**config.mk**
```make
export PLATFORM = ihp-sg13g2
export DESIGN_NAME = uart_tx_engine
export DESIGN_NICKNAME = d
export VERILOG_FILES = /design/src/rtl/uart_pkg.sv /design/src/rtl/uart_baud_timer.sv /design/src/rtl/uart_tx_engine.sv
export SDC_FILE = /design/constraint.sdc
export NUM_CORES = 1
export LEC_CHECK = 0
export BUFFER_PORTS_ARGS = -buffer_cell sg13g2_buf_2
export CAP_MARGIN = 10
export CELL_PAD_IN_SITES_DETAIL_PLACEMENT = 1
export CELL_PAD_IN_SITES_GLOBAL_PLACEMENT = 1
export CORE_MARGIN = 24
export CORE_UTILIZATION = 40
export CTS_CLUSTER_DIAMETER = 120
export DETAILED_ROUTE_END_ITERATION = 10
export PLACE_DENSITY = 0.69
export SYNTH_ARGS = -nofsm -noshare
export SYNTH_HDL_FRONTEND = slang
export SYNTH_SLANG_ARGS = --single-unit
```
**constraint.sdc**
```tcl
create_clock -name clk -period 1.1 [get_ports clk]
set_input_delay 0.11 -clock clk [delete_from_list [all_inputs] [get_ports clk]]
set_output_delay 0.11 -clock clk [all_outputs]
set_load 0.01 [all_outputs]
```
**src/rtl/uart_pkg.sv**
```systemverilog
// Shared UART types and elaboration helpers for the transmit and receive engines.
package uart_pkg;

    typedef enum logic [2:0] {
        TX_IDLE,
        TX_START,
        TX_DATA,
        TX_PARITY,
        TX_STOP
    } tx_state_t;

    localparam int unsigned PAR_NONE = 0;
    localparam int unsigned PAR_ODD  = 1;
    localparam int unsigned PAR_EVEN = 2;

    // Clocks per bit, rounded to nearest.
    function automatic int unsigned calc_div(input int unsigned clk_hz, input int unsigned baud);
        return (clk_hz + baud / 2) / baud;
    endfunction

    function automatic int unsigned frame_bits(input int unsigned parity, input int unsigned stop_bits);
        return 10 + ((parity != PAR_NONE) ? 1 : 0) + (stop_bits - 1);
    endfunction

endpackage

```
**src/rtl/uart_baud_timer.sv**
```systemverilog
// Loadable bit-period down-counter; expire is high for the one cycle the count sits at 0.
module uart_baud_timer #(
    parameter int unsigned DIV = 10
) (
    input  logic clk,
    input  logic rstn,
    input  logic load,
    input  logic en,
    output logic expire
);

    localparam int unsigned CW = (DIV > 2) ? $clog2(DIV) : 1;

    logic [CW-1:0] cnt_q, cnt_d;
    logic          expire_q, expire_d;

    // expire is registered alongside the count, so it is asserted exactly while cnt_q == 0
    always_comb begin
        cnt_d    = cnt_q;
        expire_d = 1'b0;
        if (load) begin
            cnt_d = CW'(DIV - 1);
        end else if (en && (cnt_q != '0)) begin
            cnt_d    = cnt_q - CW'(1);
            expire_d = (cnt_q == CW'(1));
        end
    end

    always_ff @(posedge clk) begin
        if (!rstn) begin
            cnt_q    <= '0;
            expire_q <= 1'b0;
        end else begin
            cnt_q    <= cnt_d;
            expire_q <= expire_d;
        end
    end

    assign expire = expire_q;

endmodule

```
**src/rtl/uart_tx_engine.sv**
```systemverilog
// UART transmitter: turns a txStart/txData handshake into one start/data/parity/stop frame on tx.
module uart_tx_engine
    import uart_pkg::*;
#(
    parameter int unsigned CLK_HZ    = 50000000,
    parameter int unsigned BAUD      = 115200,
    parameter int unsigned PARITY    = 0,
    parameter int unsigned STOP_BITS = 1
) (
    input  logic       clk,
    input  logic       rstn,
    input  logic       txStart,
    input  logic [7:0] txData,
    output logic       txBusy,
    output logic       txDone,
    output logic       tx
);

    localparam int unsigned DIV     = calc_div(CLK_HZ, BAUD);
    localparam bit          HAS_PAR = (PARITY != PAR_NONE);

    if (DIV < 2) begin : g_div_chk
        $error("uart_tx_engine: CLK_HZ/BAUD must give at least 2 clocks per bit");
    end
    if (PARITY > PAR_EVEN) begin : g_par_chk
        $error("uart_tx_engine: PARITY must be 0, 1 or 2");
    end
    if ((STOP_BITS < 1) || (STOP_BITS > 2)) begin : g_stop_chk
        $error("uart_tx_engine: STOP_BITS must be 1 or 2");
    end

    tx_state_t  state_q, state_d;
    logic [7:0] shreg_q, shreg_d;
    logic [2:0] idx_q, idx_d;
    logic       stop_idx_q, stop_idx_d;
    logic       par_q, par_d;
    logic       tx_q, tx_d;
    logic       busy_q, busy_d;
    logic       done_q, done_d;

    logic tmr_load;
    logic tmr_en;
    logic tmr_expire;

    assign tmr_en = (state_q != TX_IDLE);

    uart_baud_timer #(
        .DIV (DIV)
    ) u_timer (
        .clk    (clk),
        .rstn   (rstn),
        .load   (tmr_load),
        .en     (tmr_en),
        .expire (tmr_expire)
    );

    // tx_d is the level for the coming bit, so the pin comes straight from a flop
    always_comb begin
        state_d    = state_q;
        shreg_d    = shreg_q;
        idx_d      = idx_q;
        stop_idx_d = stop_idx_q;
        par_d      = par_q;
        tx_d       = tx_q;
        busy_d     = busy_q;
        done_d     = 1'b0;
        tmr_load   = 1'b0;

        unique case (state_q)
            TX_IDLE: begin
                tx_d   = 1'b1;
                busy_d = 1'b0;
                if (txStart) begin
                    shreg_d  = txData;
                    par_d    = (PARITY == PAR_ODD) ? ~^txData : ^txData;
                    tmr_load = 1'b1;
                    state_d  = TX_START;
                    tx_d     = 1'b0;
                    busy_d   = 1'b1;
                end
            end
            TX_START: begin
                if (tmr_expire) begin
                    tmr_load = 1'b1;
                    idx_d    = 3'd0;
                    state_d  = TX_DATA;
                    tx_d     = shreg_q[0];
                end
            end
            TX_DATA: begin
                if (tmr_expire) begin
                    tmr_load = 1'b1;
                    shreg_d  = shreg_q >> 1;
                    idx_d    = idx_q + 3'd1;
                    tx_d     = shreg_q[1];
                    if (idx_q == 3'd7) begin
                        stop_idx_d = 1'b0;
                        if (HAS_PAR) begin
                            state_d = TX_PARITY;
                            tx_d    = par_q;
                        end else begin
                            state_d = TX_STOP;
                            tx_d    = 1'b1;
                        end
                    end
                end
            end
            TX_PARITY: begin
                if (tmr_expire) begin
                    tmr_load   = 1'b1;
                    stop_idx_d = 1'b0;
                    state_d    = TX_STOP;
                    tx_d       = 1'b1;
                end
            end
            TX_STOP: begin
                tx_d = 1'b1;
                if (tmr_expire) begin
                    if (stop_idx_q == 1'(STOP_BITS - 1)) begin
                        state_d = TX_IDLE;
                        busy_d  = 1'b0;
                        done_d  = 1'b1;
                    end else begin
                        tmr_load   = 1'b1;
                        stop_idx_d = stop_idx_q + 1'b1;
                    end
                end
            end
            default: begin
                state_d = TX_IDLE;
                tx_d    = 1'b1;
                busy_d  = 1'b0;
            end
        endcase
    end

    always_ff @(posedge clk) begin
        if (!rstn) begin
            state_q    <= TX_IDLE;
            shreg_q    <= '0;
            idx_q      <= '0;
            stop_idx_q <= 1'b0;
            par_q      <= 1'b0;
            tx_q       <= 1'b1;
            busy_q     <= 1'b0;
            done_q     <= 1'b0;
        end else begin
            state_q    <= state_d;
            shreg_q    <= shreg_d;
            idx_q      <= idx_d;
            stop_idx_q <= stop_idx_d;
            par_q      <= par_d;
            tx_q       <= tx_d;
            busy_q     <= busy_d;
            done_q     <= done_d;
        end
    end

    assign tx     = tx_q;
    assign txBusy = busy_q;
    assign txDone = done_q;

endmodule

```
==> results of run 1 <==
==> per-stage QoR <==
step / hold slack (ns) / total power [mW] / util / std cells
global route: 0.1008 / 2.466 / 0.5005 / 241
detailed placement: 0.3003 / 1.965 / 0.4821 / 232
floorplan: 0.1965 / 1.831 / - / 206
finish: 0.09368 / 2.348 / 0.5005 / 241
global placement: 0.3022 / 1.940 / 0.4821 / 232
CTS: 0.08135 / 2.352 / 0.4951 / 239
==> cell families (layout without fill, tap and decap cells) <==
| kind of cell | Yosys count | count (layout) | synth area share |
|---|---|---|---|
| AOI/OAI and AO/OA | 34 | 34 | 0.1148 |
| and+or+nand+nor | 90 | 90 | 0.3060 |
| xor gates and xnor gates | 2 | 2 | 0.01009 |
| muxes | 6 | 6 | 0.03786 |
| other | 1 | 27 | 0.002524 |
| buffers and inverters | 20 | 55 | 0.06877 |
| DFF | 27 | 27 | 0.4599 |
==> power groups by stage <==
stage / clock [mW] / combinational (mW) / sequential, mW
6_report: 0.386 / 0.462 / 1.50
5_1_grt: 0.440 / 0.518 / 1.51
3_3_place_gp: 0 / 0.429 / 1.51
2_1_floorplan: 0 / 0.323 / 1.51
3_5_place_dp: 0 / 0.450 / 1.51
4_1_cts: 0.401 / 0.454 / 1.50
==> worst min-delay path, stage by stage <==
cell and delay, ns:
buf_2 0.06, a22oi_1 0.06, nor2_1 0.04
==> state kept, by name (all words and copies together), names as in the netlist <==
| signal | cells |
|---|---|
| u_timer.cnt_q | 9 |
| txDone | 1 |
| u_timer.expire | 1 |
| txBusy | 1 |
| state_q | 3 |
| idx_q | 3 |
| tx | 1 |
| shreg_q | 8 |
==> final cells by class <==
cell class | instances | area share
tie cells | 27 | 0.05838
inverters | 9 | 0.01459
clock buffers | 5 | 0.02162
flip-flops and latches | 27 | 0.3957
repair buffers | 40 | 0.1043
clock inverters | 1 | 0.001622
multi-input cells | 132 | 0.4038
==> cells in the mapped netlist, drive strengths merged <==
cell and count:
a221oi 2, nor2b 6, nand3b 2, a21oi 13, inv 9, and2 3
or4 2, nand3 11, tiehi 1, a22oi 2, nor2 19, nand2b 1
a21o 2, xnor2 1, o21ai 15, and3 9, nor3 17, xor2 1
nor4 5, buf 11, dfrbpq 27, and4 2, mux2 6, or2 2
nand2 11
==> metal layers <==
metal	wire [um]	GRT usage	share of wire	up-vias
Metal1	-	-	-	749
Metal2	3134	0.1136	0.55	625
Metal3	2545	0.07410	0.44	12
Metal4	46	0	0.0080	0
Metal5	0	0	0	-
==> worst min-delay path by stage <==
stage | from | end
2_1_floorplan | rstn | idx_q[0]$_SDFFE_PN0P_
3_3_place_gp | txBusy$_SDFFE_PN0P_ | txBusy$_SDFFE_PN0P_
3_5_place_dp | txData[7] | shreg_q[7]$_SDFFE_PN0P_
4_1_cts | txData[7] | shreg_q[7]$_SDFFE_PN0P_
5_1_grt | txData[7] | shreg_q[7]$_SDFFE_PN0P_
6_report | txData[7] | shreg_q[7]$_SDFFE_PN0P_
==> repair_timing <==
item                       in CTS  in global routing
pin swaps                       1                  1
setup endpoints to repair       1                 17
setup buffers                   1                  2
resized for setup               0                  8
==> reports/qor.txt, run 1 <==
proportion of netlist area held by the largest area contributor: 0.4599
final instance area: 0.003357 mm2
Slew Limit Fails: 0
crit-path cells: nor2b_1 > a22oi_1 > buf_1 > nand2_2 > buf_1 > nor2_1
sw frac: 0.2221
die area: 0.01763 mm2
violated checks: setup timing
CTS sink cnt: 27
Setup TNS: -0.05356 ns
GRT overflow: 0
Hold Buf Count CTS: 0
CP max FO: 5
Clk pwr share: 0.164
R2R depth: 6
largest net degree at the start of global routing: 9
Worst Slack Setup Final: -0.01644 ns
Seq pwr share: 0.639
fin crit period: 1.116 ns
initial antenna violation count: 0
DRT Pass-1 Iters: 4
Slew HR: 0.9079
hold crit path type: input pin to flip-flop
cell taking the most area after synthesis: dfrbpq_1
CTS tree: done
Crit path depth: 6
Yosys warning total: 1
final setup vio count: 4
fillcell total: 492
# diodes: 0
internal power: 1.826 mW
HPWL Detailed: 4.414 mm
Synth area leaders: dfrbpq_1 46%, nor3_1 5.0%, o21ai_1 4.7%
Num CTS Buffers: 5
Clock Skew: 0.002172 ns
Max VDD drop: 3977 uV
NumNets Final: 253
GP Congestion: 0.4767
IO Port Bufs: 13
P&R area growth vs syn: 16.72%
drc violations: 0
clk slew on worst S/H paths: 0.05 ns
Max Clock Freq: 895.7 MHz
status: complete, but fails checks
Slew @ Worst Pin: 0.2308 ns
Die Span Y: 132.8 um
sequential share of the synthesized area: 0.4599
Worst EP arrival: 1.21 ns
kind of critical path: flip-flop to flip-flop
Comb pwr share: 0.197
crit path launch type: flip-flop
WL/cell: 23.76 um
Clock Path Buffers: 2
most common library cell in the layout ignoring fill and taps: tiehi
most frequent cells in the layout: 27 x tiehi, 24 x dfrbpq_1, 20 x buf_2, 18 x buf_1, 17 x nor2_1
reg2reg start: u_timer.expire$_SDFF_PP0_
CP startpoint: u_timer.expire$_SDFF_PP0_
htree depth: 2
via/cell ratio: 5.751
total power divided by cell area: 699.5 mW/mm2
number of cells on the worst hold path: 3
vias: 1386
max-fanout violation count: 0
Clk Latency, worst-skew pair: 0.20 ns
final hold viol count: 0
CP Data Required Time: 1.19 ns
vias in the first global route: 1446
Starting Density: 0.4288
first-pass GRT wire length: 9.014 mm
Tap Cells: 0
sw power: 0.5215 mW
R2R Path End: u_timer.cnt_q[3]$_SDFFE_PP0P_
synthesized instance count: 180
count of cell types in the netlist: 33
Lkg Pwr: 199.1 nW
post-placement worst setup slack: -0.02851 ns
layout cell share with drive strength beyond 1: 0.1577
final wirelength: 5.725 mm
CP top delay family: simple AND/OR/NAND/NOR gates
# IOs: 14
Tcrit/Tclk final: 1.015
WP buf/inv: 2
DRT antenna net count: 0
Register Area: 0.001328 mm2
placed cell area: 0.003233 mm2
CP peak stage delay: 0.26 ns
most used cell, CP: buf_1
CP endpoint kind: flip-flop
Core ar.: 0.006706 mm2
RSZ-0062 raised after global routing: yes
row count: 21
MaxCap Viol Count: 0
Mean Syn Cell Area: 15.98 um2
GRT Total Usage: 0.04583
Initial DRC Count: 58
Critical Path Sink: u_timer.cnt_q[3]$_SDFFE_PP0P_
multi-input logic area: 0.001355 mm2
Seq cells post-synth: 27
Mapped Area: 0.002876 mm2
reg2reg setup slack: -0.02 ns
slowest CP cell: nor2b_1
Die X: 132.8 um
root buf cell: buf_4
Power figures use the tool's default switching activity.
==> run 2: changes to the inputs <==
- CORE_ASPECT_RATIO: unset -> 1.1
- SLEW_MARGIN: unset -> 20
==> run 2 against run 1 <==
Effect of this change: the flow now finishes without violations; clock power is essentially flat; sequential cell count is the same; critical path depth shrank 1; global-route usage grew 0.077 points; sequential power is essentially flat; register-to-register slack gained 0.04 ns; fmax grew 4.0%; core utilization is essentially flat; die area is essentially flat; cell count grew 0.83%; power grew 0.10%; critical path type unchanged; largest cell class unchanged.
==> reports/qor.txt, run 2 (synthesis results as in run 1) <==
CP max FO: 7 (+2)
most frequent cells in the layout: 27 x tiehi, 24 x dfrbpq_1, 22 x buf_1, 20 x buf_2, 17 x nor2_1
root buf cell: buf_4
sw frac: 0.2254 (+0.003304)
Placed Cells: 234 (+0.86%)
clk slew on worst S/H paths: 0.05 ns (about the same)
HPWL Detailed: 4.619 mm (+4.6%)
MaxCap Viol Count: 0 (unchanged)
CTS tree: done
GRT overflow: 0 (unchanged)
Non-Filler Instances: 243 (+0.83%)
GP Congestion: 0.4511 (-5.4%)
drc violations: 0 (unchanged)
# IOs: 14 (unchanged)
row count: 22 (+4.8%)
vias in the first global route: 1493 (+3.3%)
Worst Slack Setup Final: 0.02634 ns (+0.04278 ns)
number of cells on the worst hold path: 3 (unchanged)
Worst Hold End: shreg_q[7]$_SDFFE_PN0P_
Hold WS: 0.09234 ns (-0.001336 ns)
Starting Density: 0.4288 (unchanged)
layout cell share with drive strength beyond 1: 0.1523 (-0.005413)
Tcrit/Tclk final: 0.9761 (-0.03889)
hold crit path type: input pin to flip-flop
Hold Buf Count CTS: 0 (unchanged)
kind of critical path: flip-flop to flip-flop
htree depth: 2 (unchanged)
Register Area: 0.001328 mm2 (unchanged)
Slew Limit Fails: 0 (unchanged)
NumNets Final: 255 (+0.79%)
CP Data Required Time: 1.18 ns (about the same)
DRT antenna net count: 0 (unchanged)
status: finished, final reports clean
vias: 1432 (+3.3%)
max-fanout violation count: 0 (unchanged)
Max Clock Freq: 931.4 MHz (+4.0%)
Die X: 128.8 um (-3.0%)
Tap Cells: 0 (unchanged)
min-delay src: txData[7]
Clk Latency, worst-skew pair: 0.20 ns (about the same)
CTS sink cnt: 27 (unchanged)
# diodes: 0 (unchanged)
R2R Path End: state_q[0]$_SDFFE_PN0P_
internal power: 1.820 mW (-0.32%)
post-placement worst setup slack: 0.01342 ns (+0.04194 ns)
Clock Path Buffers: 2 (unchanged)
final setup vio count: 0 (-4)
total power divided by cell area: 699.8 mW/mm2 (about the same)
reg2reg setup slack: 0.03 ns (+0.04 ns)
P&R area growth vs syn: 16.78% (about the same)
register with the most flip-flops: u_timer.cnt_q
Core ar.: 0.006706 mm2 (unchanged)
GRT Total Usage: 0.04660 (+0.0007724)
Clk pwr share: 0.165 (about the same)
multi-input logic area: 0.001366 mm2 (+0.80%)
Num CTS Buffers: 5 (unchanged)
largest net degree at the start of global routing: 9 (unchanged)
Worst EP arrival: 1.16 ns (-0.05 ns)
via/cell ratio: 5.893 (+2.5%)
final hold viol count: 0 (unchanged)
crit path launch type: flip-flop
Clock Skew: 0.003673 ns (+0.001501 ns)
Max VDD drop: 4406 uV (+11%)
Comb pwr share: 0.197 (about the same)
Seq pwr share: 0.638 (about the same)
fin crit period: 1.074 ns (-0.04278 ns)
die area: 0.01764 mm2 (about the same)
reg2reg start: state_q[0]$_SDFFE_PN0P_
fillcell total: 485 (-1.4%)
Lkg Pwr: 195.8 nW (-1.6%)
sw power: 0.5298 mW (+1.6%)
DRT Pass-1 Iters: 4 (unchanged)
first-pass GRT wire length: 9.273 mm (+2.9%)
CP endpoint kind: flip-flop
Slew @ Worst Pin: 0.2096 ns (-0.02123 ns)
Slew HR: 0.9164 (+0.008467)
Initial DRC Count: 53 (-8.6%)
initial antenna violation count: 0 (unchanged)
max reg flops: 9 (unchanged)
R2R depth: 5 (-1)
Die Span Y: 136.9 um (+3.1%)
WL/cell: 23.60 um (-0.63%)
most common library cell in the layout ignoring fill and taps: tiehi
final wirelength: 5.736 mm (+0.19%)
biggest regs: u_timer.cnt_q x9, shreg_q x8
IO Port Bufs: 13 (unchanged)
## run 2: cell types whose count changed in the layout (fill, tap and decap cells not counted), sizes merged
cell  change
buf       +2
## run 2: routing by layer
layer,vias to the layer above,global-route usage,wire length [um],share of wire
Metal5,-,0,0,0
Metal4,0,0.002021,86,0.015
Metal3,12,0.06222,2075,0.36
Metal2,665,0.1283,3574,0.62
Metal1,755,-,-,-
## run 2: repair_timing
action	in CTS	in global routing
pin swaps	0	3
resized for setup	1	9
endpoints found under the setup margin	2	20
setup buffers	0	3
## run 2: area by class of cell
| cell class | count | area share |
|---|---|---|
| Tie cell | 27 | 0.05835 |
| Inverter | 9 | 0.01459 |
| Multi-Input combinational cell | 132 | 0.4068 |
| Clock inverter | 1 | 0.001621 |
| Sequential cell | 27 | 0.3955 |
| Clock buffer | 5 | 0.02161 |
| Timing Repair Buffer | 42 | 0.1016 |
## run 2: worst max path at each step
stage                                        from                       to  slack, ns
after floorplan           state_q[1]$_SDFFE_PN0P_  state_q[1]$_SDFFE_PN0P_       0.05
after global placement    state_q[2]$_SDFFE_PN0P_  shreg_q[2]$_SDFFE_PN0P_       0.04
after detailed placement  state_q[0]$_SDFFE_PN0P_  state_q[1]$_SDFFE_PN0P_       0.01
after CTS                 state_q[2]$_SDFFE_PN0P_  shreg_q[6]$_SDFFE_PN0P_      0.002
after global routing      state_q[0]$_SDFFE_PN0P_  state_q[0]$_SDFFE_PN0P_      -0.02
final                     state_q[0]$_SDFFE_PN0P_  state_q[0]$_SDFFE_PN0P_       0.03
## run 2: power groups by stage
stage	Sequential [mW]	Clock, mW	Combinational (mW)
after floorplan	1.51	0	0.323
after global placement	1.51	0	0.424
after detailed placement	1.52	0	0.443
after CTS	1.50	0.406	0.446
after global routing	1.50	0.447	0.518
final	1.50	0.388	0.463
## run 2: worst max-delay path: stages (launching register included)
cell      delay (ns)
dfrbpq_2        0.24
or2_1           0.13
mux2_1          0.18
a221oi_1        0.21
buf_1           0.13
o21ai_1         0.07
## run 2: through the flow
| stage | utilization | total power, mW | setup TNS (ns) | area [um2] |
|---|---|---|---|---|
| 2_1_floorplan | - | 1.831 | 0 | 3065 |
| 3_3_place_gp | 0.4813 | 1.935 | 0 | 3228 |
| 3_5_place_dp | 0.4813 | 1.958 | 0 | 3228 |
| 4_1_cts | 0.4932 | 2.349 | 0 | 3308 |
| 5_1_grt | 0.5008 | 2.469 | -0.03442 | 3358 |
| 6_report | 0.5008 | 2.350 | 0 | 3358 |
==> run 3: changes to the inputs <==
- PLACE_DENSITY: 0.69 -> 0.7
- SYNTH_HIERARCHICAL: unset -> 1
==> run 3 against run 2 <==
Effect of this change: setup slack improved by 0.052 ns; sequential power fell by 3%; largest cell class is now registers; via count fell by 6.0%; highest routed layer unchanged; synthesized area fell by 5.4%; combinational power fell by 38%; critical path type unchanged; cell count fell by 6.6%; worst hold slack got worse by 0.0067 ns; clock power rose by 5.9%; clock skew fell by 0.0015 ns; sequential cell count did not move; power fell by 8.5%.
==> reports/qor.txt, run 3 <==
total power divided by cell area: 678.5 mW/mm2 (-3.0%)
GP Congestion: 0.4733 (+4.9%)
Post-CTS Setup Bufs: 0 (unchanged)
Seq cells post-synth: 27 (unchanged)
die area: 0.01704 mm2 (-3.4%)
P&R area growth vs syn: 16.47%
row count: 22 (unchanged)
max reg flops: 9 (unchanged)
Worst Hold End: shreg_q[7]$_SDFFE_PN0P_
most frequent cells in the layout: 27 x tiehi, 25 x dfrbpq_1, 17 x o21ai_1
Die X: 126.6 um (-1.7%)
crit path launch type: flip-flop
Main synth FF type: dfrbpq_1
overall power: 2.151 mW (-8.5%)
Num CTS Buffers: 5 (unchanged)
# IOs: 14 (unchanged)
Worst Slack Setup Final: 0.07830 ns (+0.05196 ns)
DRT Pass-1 Iters: 4 (unchanged)
initial antenna violation count: 0 (unchanged)
Lkg Pwr: 197.4 nW (+0.82%)
min-delay src: txData[7]
Hold WS: 0.08562 ns (-0.006722 ns)
max-fanout violation count: 0 (unchanged)
vias in the first global route: 1377 (-7.8%)
via/cell ratio: 5.930 (+0.62%)
number of cells on the worst hold path: 3 (unchanged)
R2R Path End: u_timer/cnt_q[6]$_SDFFE_PP0P_
Clock Path Buffers: 2 (unchanged)
Die Span Y: 134.5 um (-1.8%)
final setup vio count: 0 (unchanged)
wl on Metal2: 3.054 mm (-15%)
layout cell share with drive strength beyond 1: 0.1410 (-0.01129)
Max Clock Freq: 978.8 MHz (+5.1%)
GRT Total Usage: 0.04265 (-0.003949)
fin crit period: 1.022 ns (-0.05196 ns)
Initial DRC Count: 51 (-3.8%)
top cells by count, synth: 27 x dfrbpq_1, 17 x a21oi_1, 17 x o21ai_1
Mean Syn Cell Area: 15.92 um2 (-0.38%)
vias: 1346 (-6.0%)
Synth area leaders: dfrbpq_1 49%, a21oi_1 5.7%, o21ai_1 5.7%
Clk Latency, worst-skew pair: 0.20 ns (about the same)
register with the most flip-flops: u_timer/cnt_q
RSZ-0062 raised after global routing: no
# diodes: 0 (unchanged)
reg2reg start: state_q[0]$_SDFFE_PN0P_
post-placement worst setup slack: 0.001936 ns (-0.01149 ns)
clk slew on worst S/H paths: 0.05 ns (about the same)
most common library cell in the layout ignoring fill and taps: tiehi
DR WL Metal4: 84 um (-2.3%)
first-pass GRT wire length: 8.244 mm (-11%)
Mapped Area: 0.002722 mm2 (-5.4%)
proportion of netlist area held by the largest area contributor: 0.4860 (+0.02608)
Hold Buf Count CTS: 0 (unchanged)
sequential share of the synthesized area: 0.4860 (+0.02608)
Slew Limit Fails: 0 (unchanged)
Slew HR: 0.9230 (+0.006594)
final hold viol count: 0 (unchanged)
CP endpoint kind: flip-flop
IO Port Bufs: 13 (unchanged)
NumNets Final: 237 (-7.1%)
Tap Cells: 0 (unchanged)
root buf cell: buf_4
Starting Density: 0.4183 (-0.01055)
synthesized instance count: 171 (-5.0%)
Core ar.: 0.006506 mm2 (-3.0%)
WL/cell: 22.73 um (-3.7%)
kind of critical path: flip-flop to flip-flop
Worst EP arrival: 1.10 ns (-0.06 ns)
CP Data Required Time: 1.18 ns (about the same)
DRT antenna net count: 0 (unchanged)
status: finished, final reports clean
final wirelength: 5.159 mm (-10%)
htree depth: 2 (unchanged)
largest net degree at the start of global routing: 9 (unchanged)
cell taking the most area after synthesis: dfrbpq_1
CTS tree: done
Slew @ Worst Pin: 0.1931 ns (-0.01653 ns)
Max VDD drop: 4313 uV (-2.1%)
count of cell types in the netlist: 30 (-9.1%)
Clock Skew: 0.002134 ns (-0.001538 ns)
reg2reg setup slack: 0.08 ns (+0.05 ns)
GRT overflow: 0 (unchanged)
CTS sink cnt: 27 (unchanged)
Yosys warning total: 4 (+3)
drc violations: 0 (unchanged)
CP max FO: 7 (unchanged)
biggest regs: u_timer/cnt_q x9, shreg_q x8
Tcrit/Tclk final: 0.9288 (-0.04724)
MaxCap Viol Count: 0 (unchanged)
hold crit path type: input pin to flip-flop
HPWL Detailed: 4.075 mm (-12%)
most common cell in the netlist: dfrbpq_1
Metal3 routed WL: 2.020 mm (-2.7%)
R2R depth: 6 (+1)
## run 3: cell types whose count changed in the layout (fill, tap and decap cells not counted), sizes merged, moves of 3 or more
cell and change:
inv +5, buf -10, mux2 -5, a221oi +8, nor3 -10, and3 -9, nand2b +9, nor2 -10
a21oi +4, nor4 -3, or2 +3
## run 3: per-layer routing
layer	GRT usage	share of wire	up-vias
Metal1	-	-	716
Metal2	0.1189	0.59	615
Metal3	0.05920	0.39	15
Metal4	0	0.016	0
Metal5	0	0	-
## run 3: metrics by stage
step | utilization | cells | setup TNS, ns | instance area [um2]
2_1_floorplan | - | 196 | -0.002936 | 2908
3_3_place_gp | 0.4707 | 219 | 0 | 3063
3_5_place_dp | 0.4707 | 219 | 0 | 3063
4_1_cts | 0.4863 | 227 | 0 | 3164
5_1_grt | 0.4872 | 227 | 0 | 3170
6_report | 0.4872 | 227 | 0 | 3170
## run 3: final cells by class
cell class | instances | area [um2]
timing repair buffer | 30 | 246.8
sequential | 27 | 1326
multi-input combinational | 121 | 1232
inverter | 14 | 76.20
clock inverter | 1 | 5.443
fill | 472 | 3337
clock buffer | 7 | 87.09
tie | 27 | 196.0
## run 3: how the worst max path moves through the flow
stage / cells past startpoint / start / end / slack, ns
2_1_floorplan: 7 / state_q[1]$_SDFFE_PN0P_ / u_timer/cnt_q[6]$_SDFFE_PP0P_ / -0.003
3_3_place_gp: 5 / state_q[1]$_SDFFE_PN0P_ / shreg_q[2]$_SDFFE_PN0P_ / 0.06
3_5_place_dp: 6 / state_q[0]$_SDFFE_PN0P_ / u_timer/expire$_SDFF_PP0_ / 0.002
4_1_cts: 5 / state_q[1]$_SDFFE_PN0P_ / shreg_q[2]$_SDFFE_PN0P_ / 0.002
5_1_grt: 5 / state_q[1]$_SDFFE_PN0P_ / shreg_q[2]$_SDFFE_PN0P_ / 0.006
6_report: 6 / state_q[0]$_SDFFE_PN0P_ / u_timer/cnt_q[6]$_SDFFE_PP0P_ / 0.08
## run 3: what timing repair did
action / CTS / global route
pin swaps: 0 / 1
gates cloned: 0 / 0
gates resized for setup: 2 / 3
endpoints found under the setup margin: 4 / 13
endpoints found under the hold margin: 0 / 0
## run 3: logic make-up after synthesis
logic type,count (synthesis),synth area share
compound gates,50,0.1920
xor+xnor,1,0.005334
buf+inv,21,0.06067
flops,27,0.4860
mux,1,0.006667
other cells,2,0.005334
simple gates,69,0.2440
## run 3: critical path, stage by stage (launching register included)
cell and delay (ns):
dfrbpq_2 0.23, nor2_2 0.05, nand2b_1 0.08, nor2b_2 0.15
nand2_1 0.11, or4_1 0.21, a21oi_1 0.06
## run 3: where the power goes
group          internal (mW)  switching [mW]
Sequential              1.42          0.0371
Combinational          0.115           0.172
Clock                  0.192           0.219
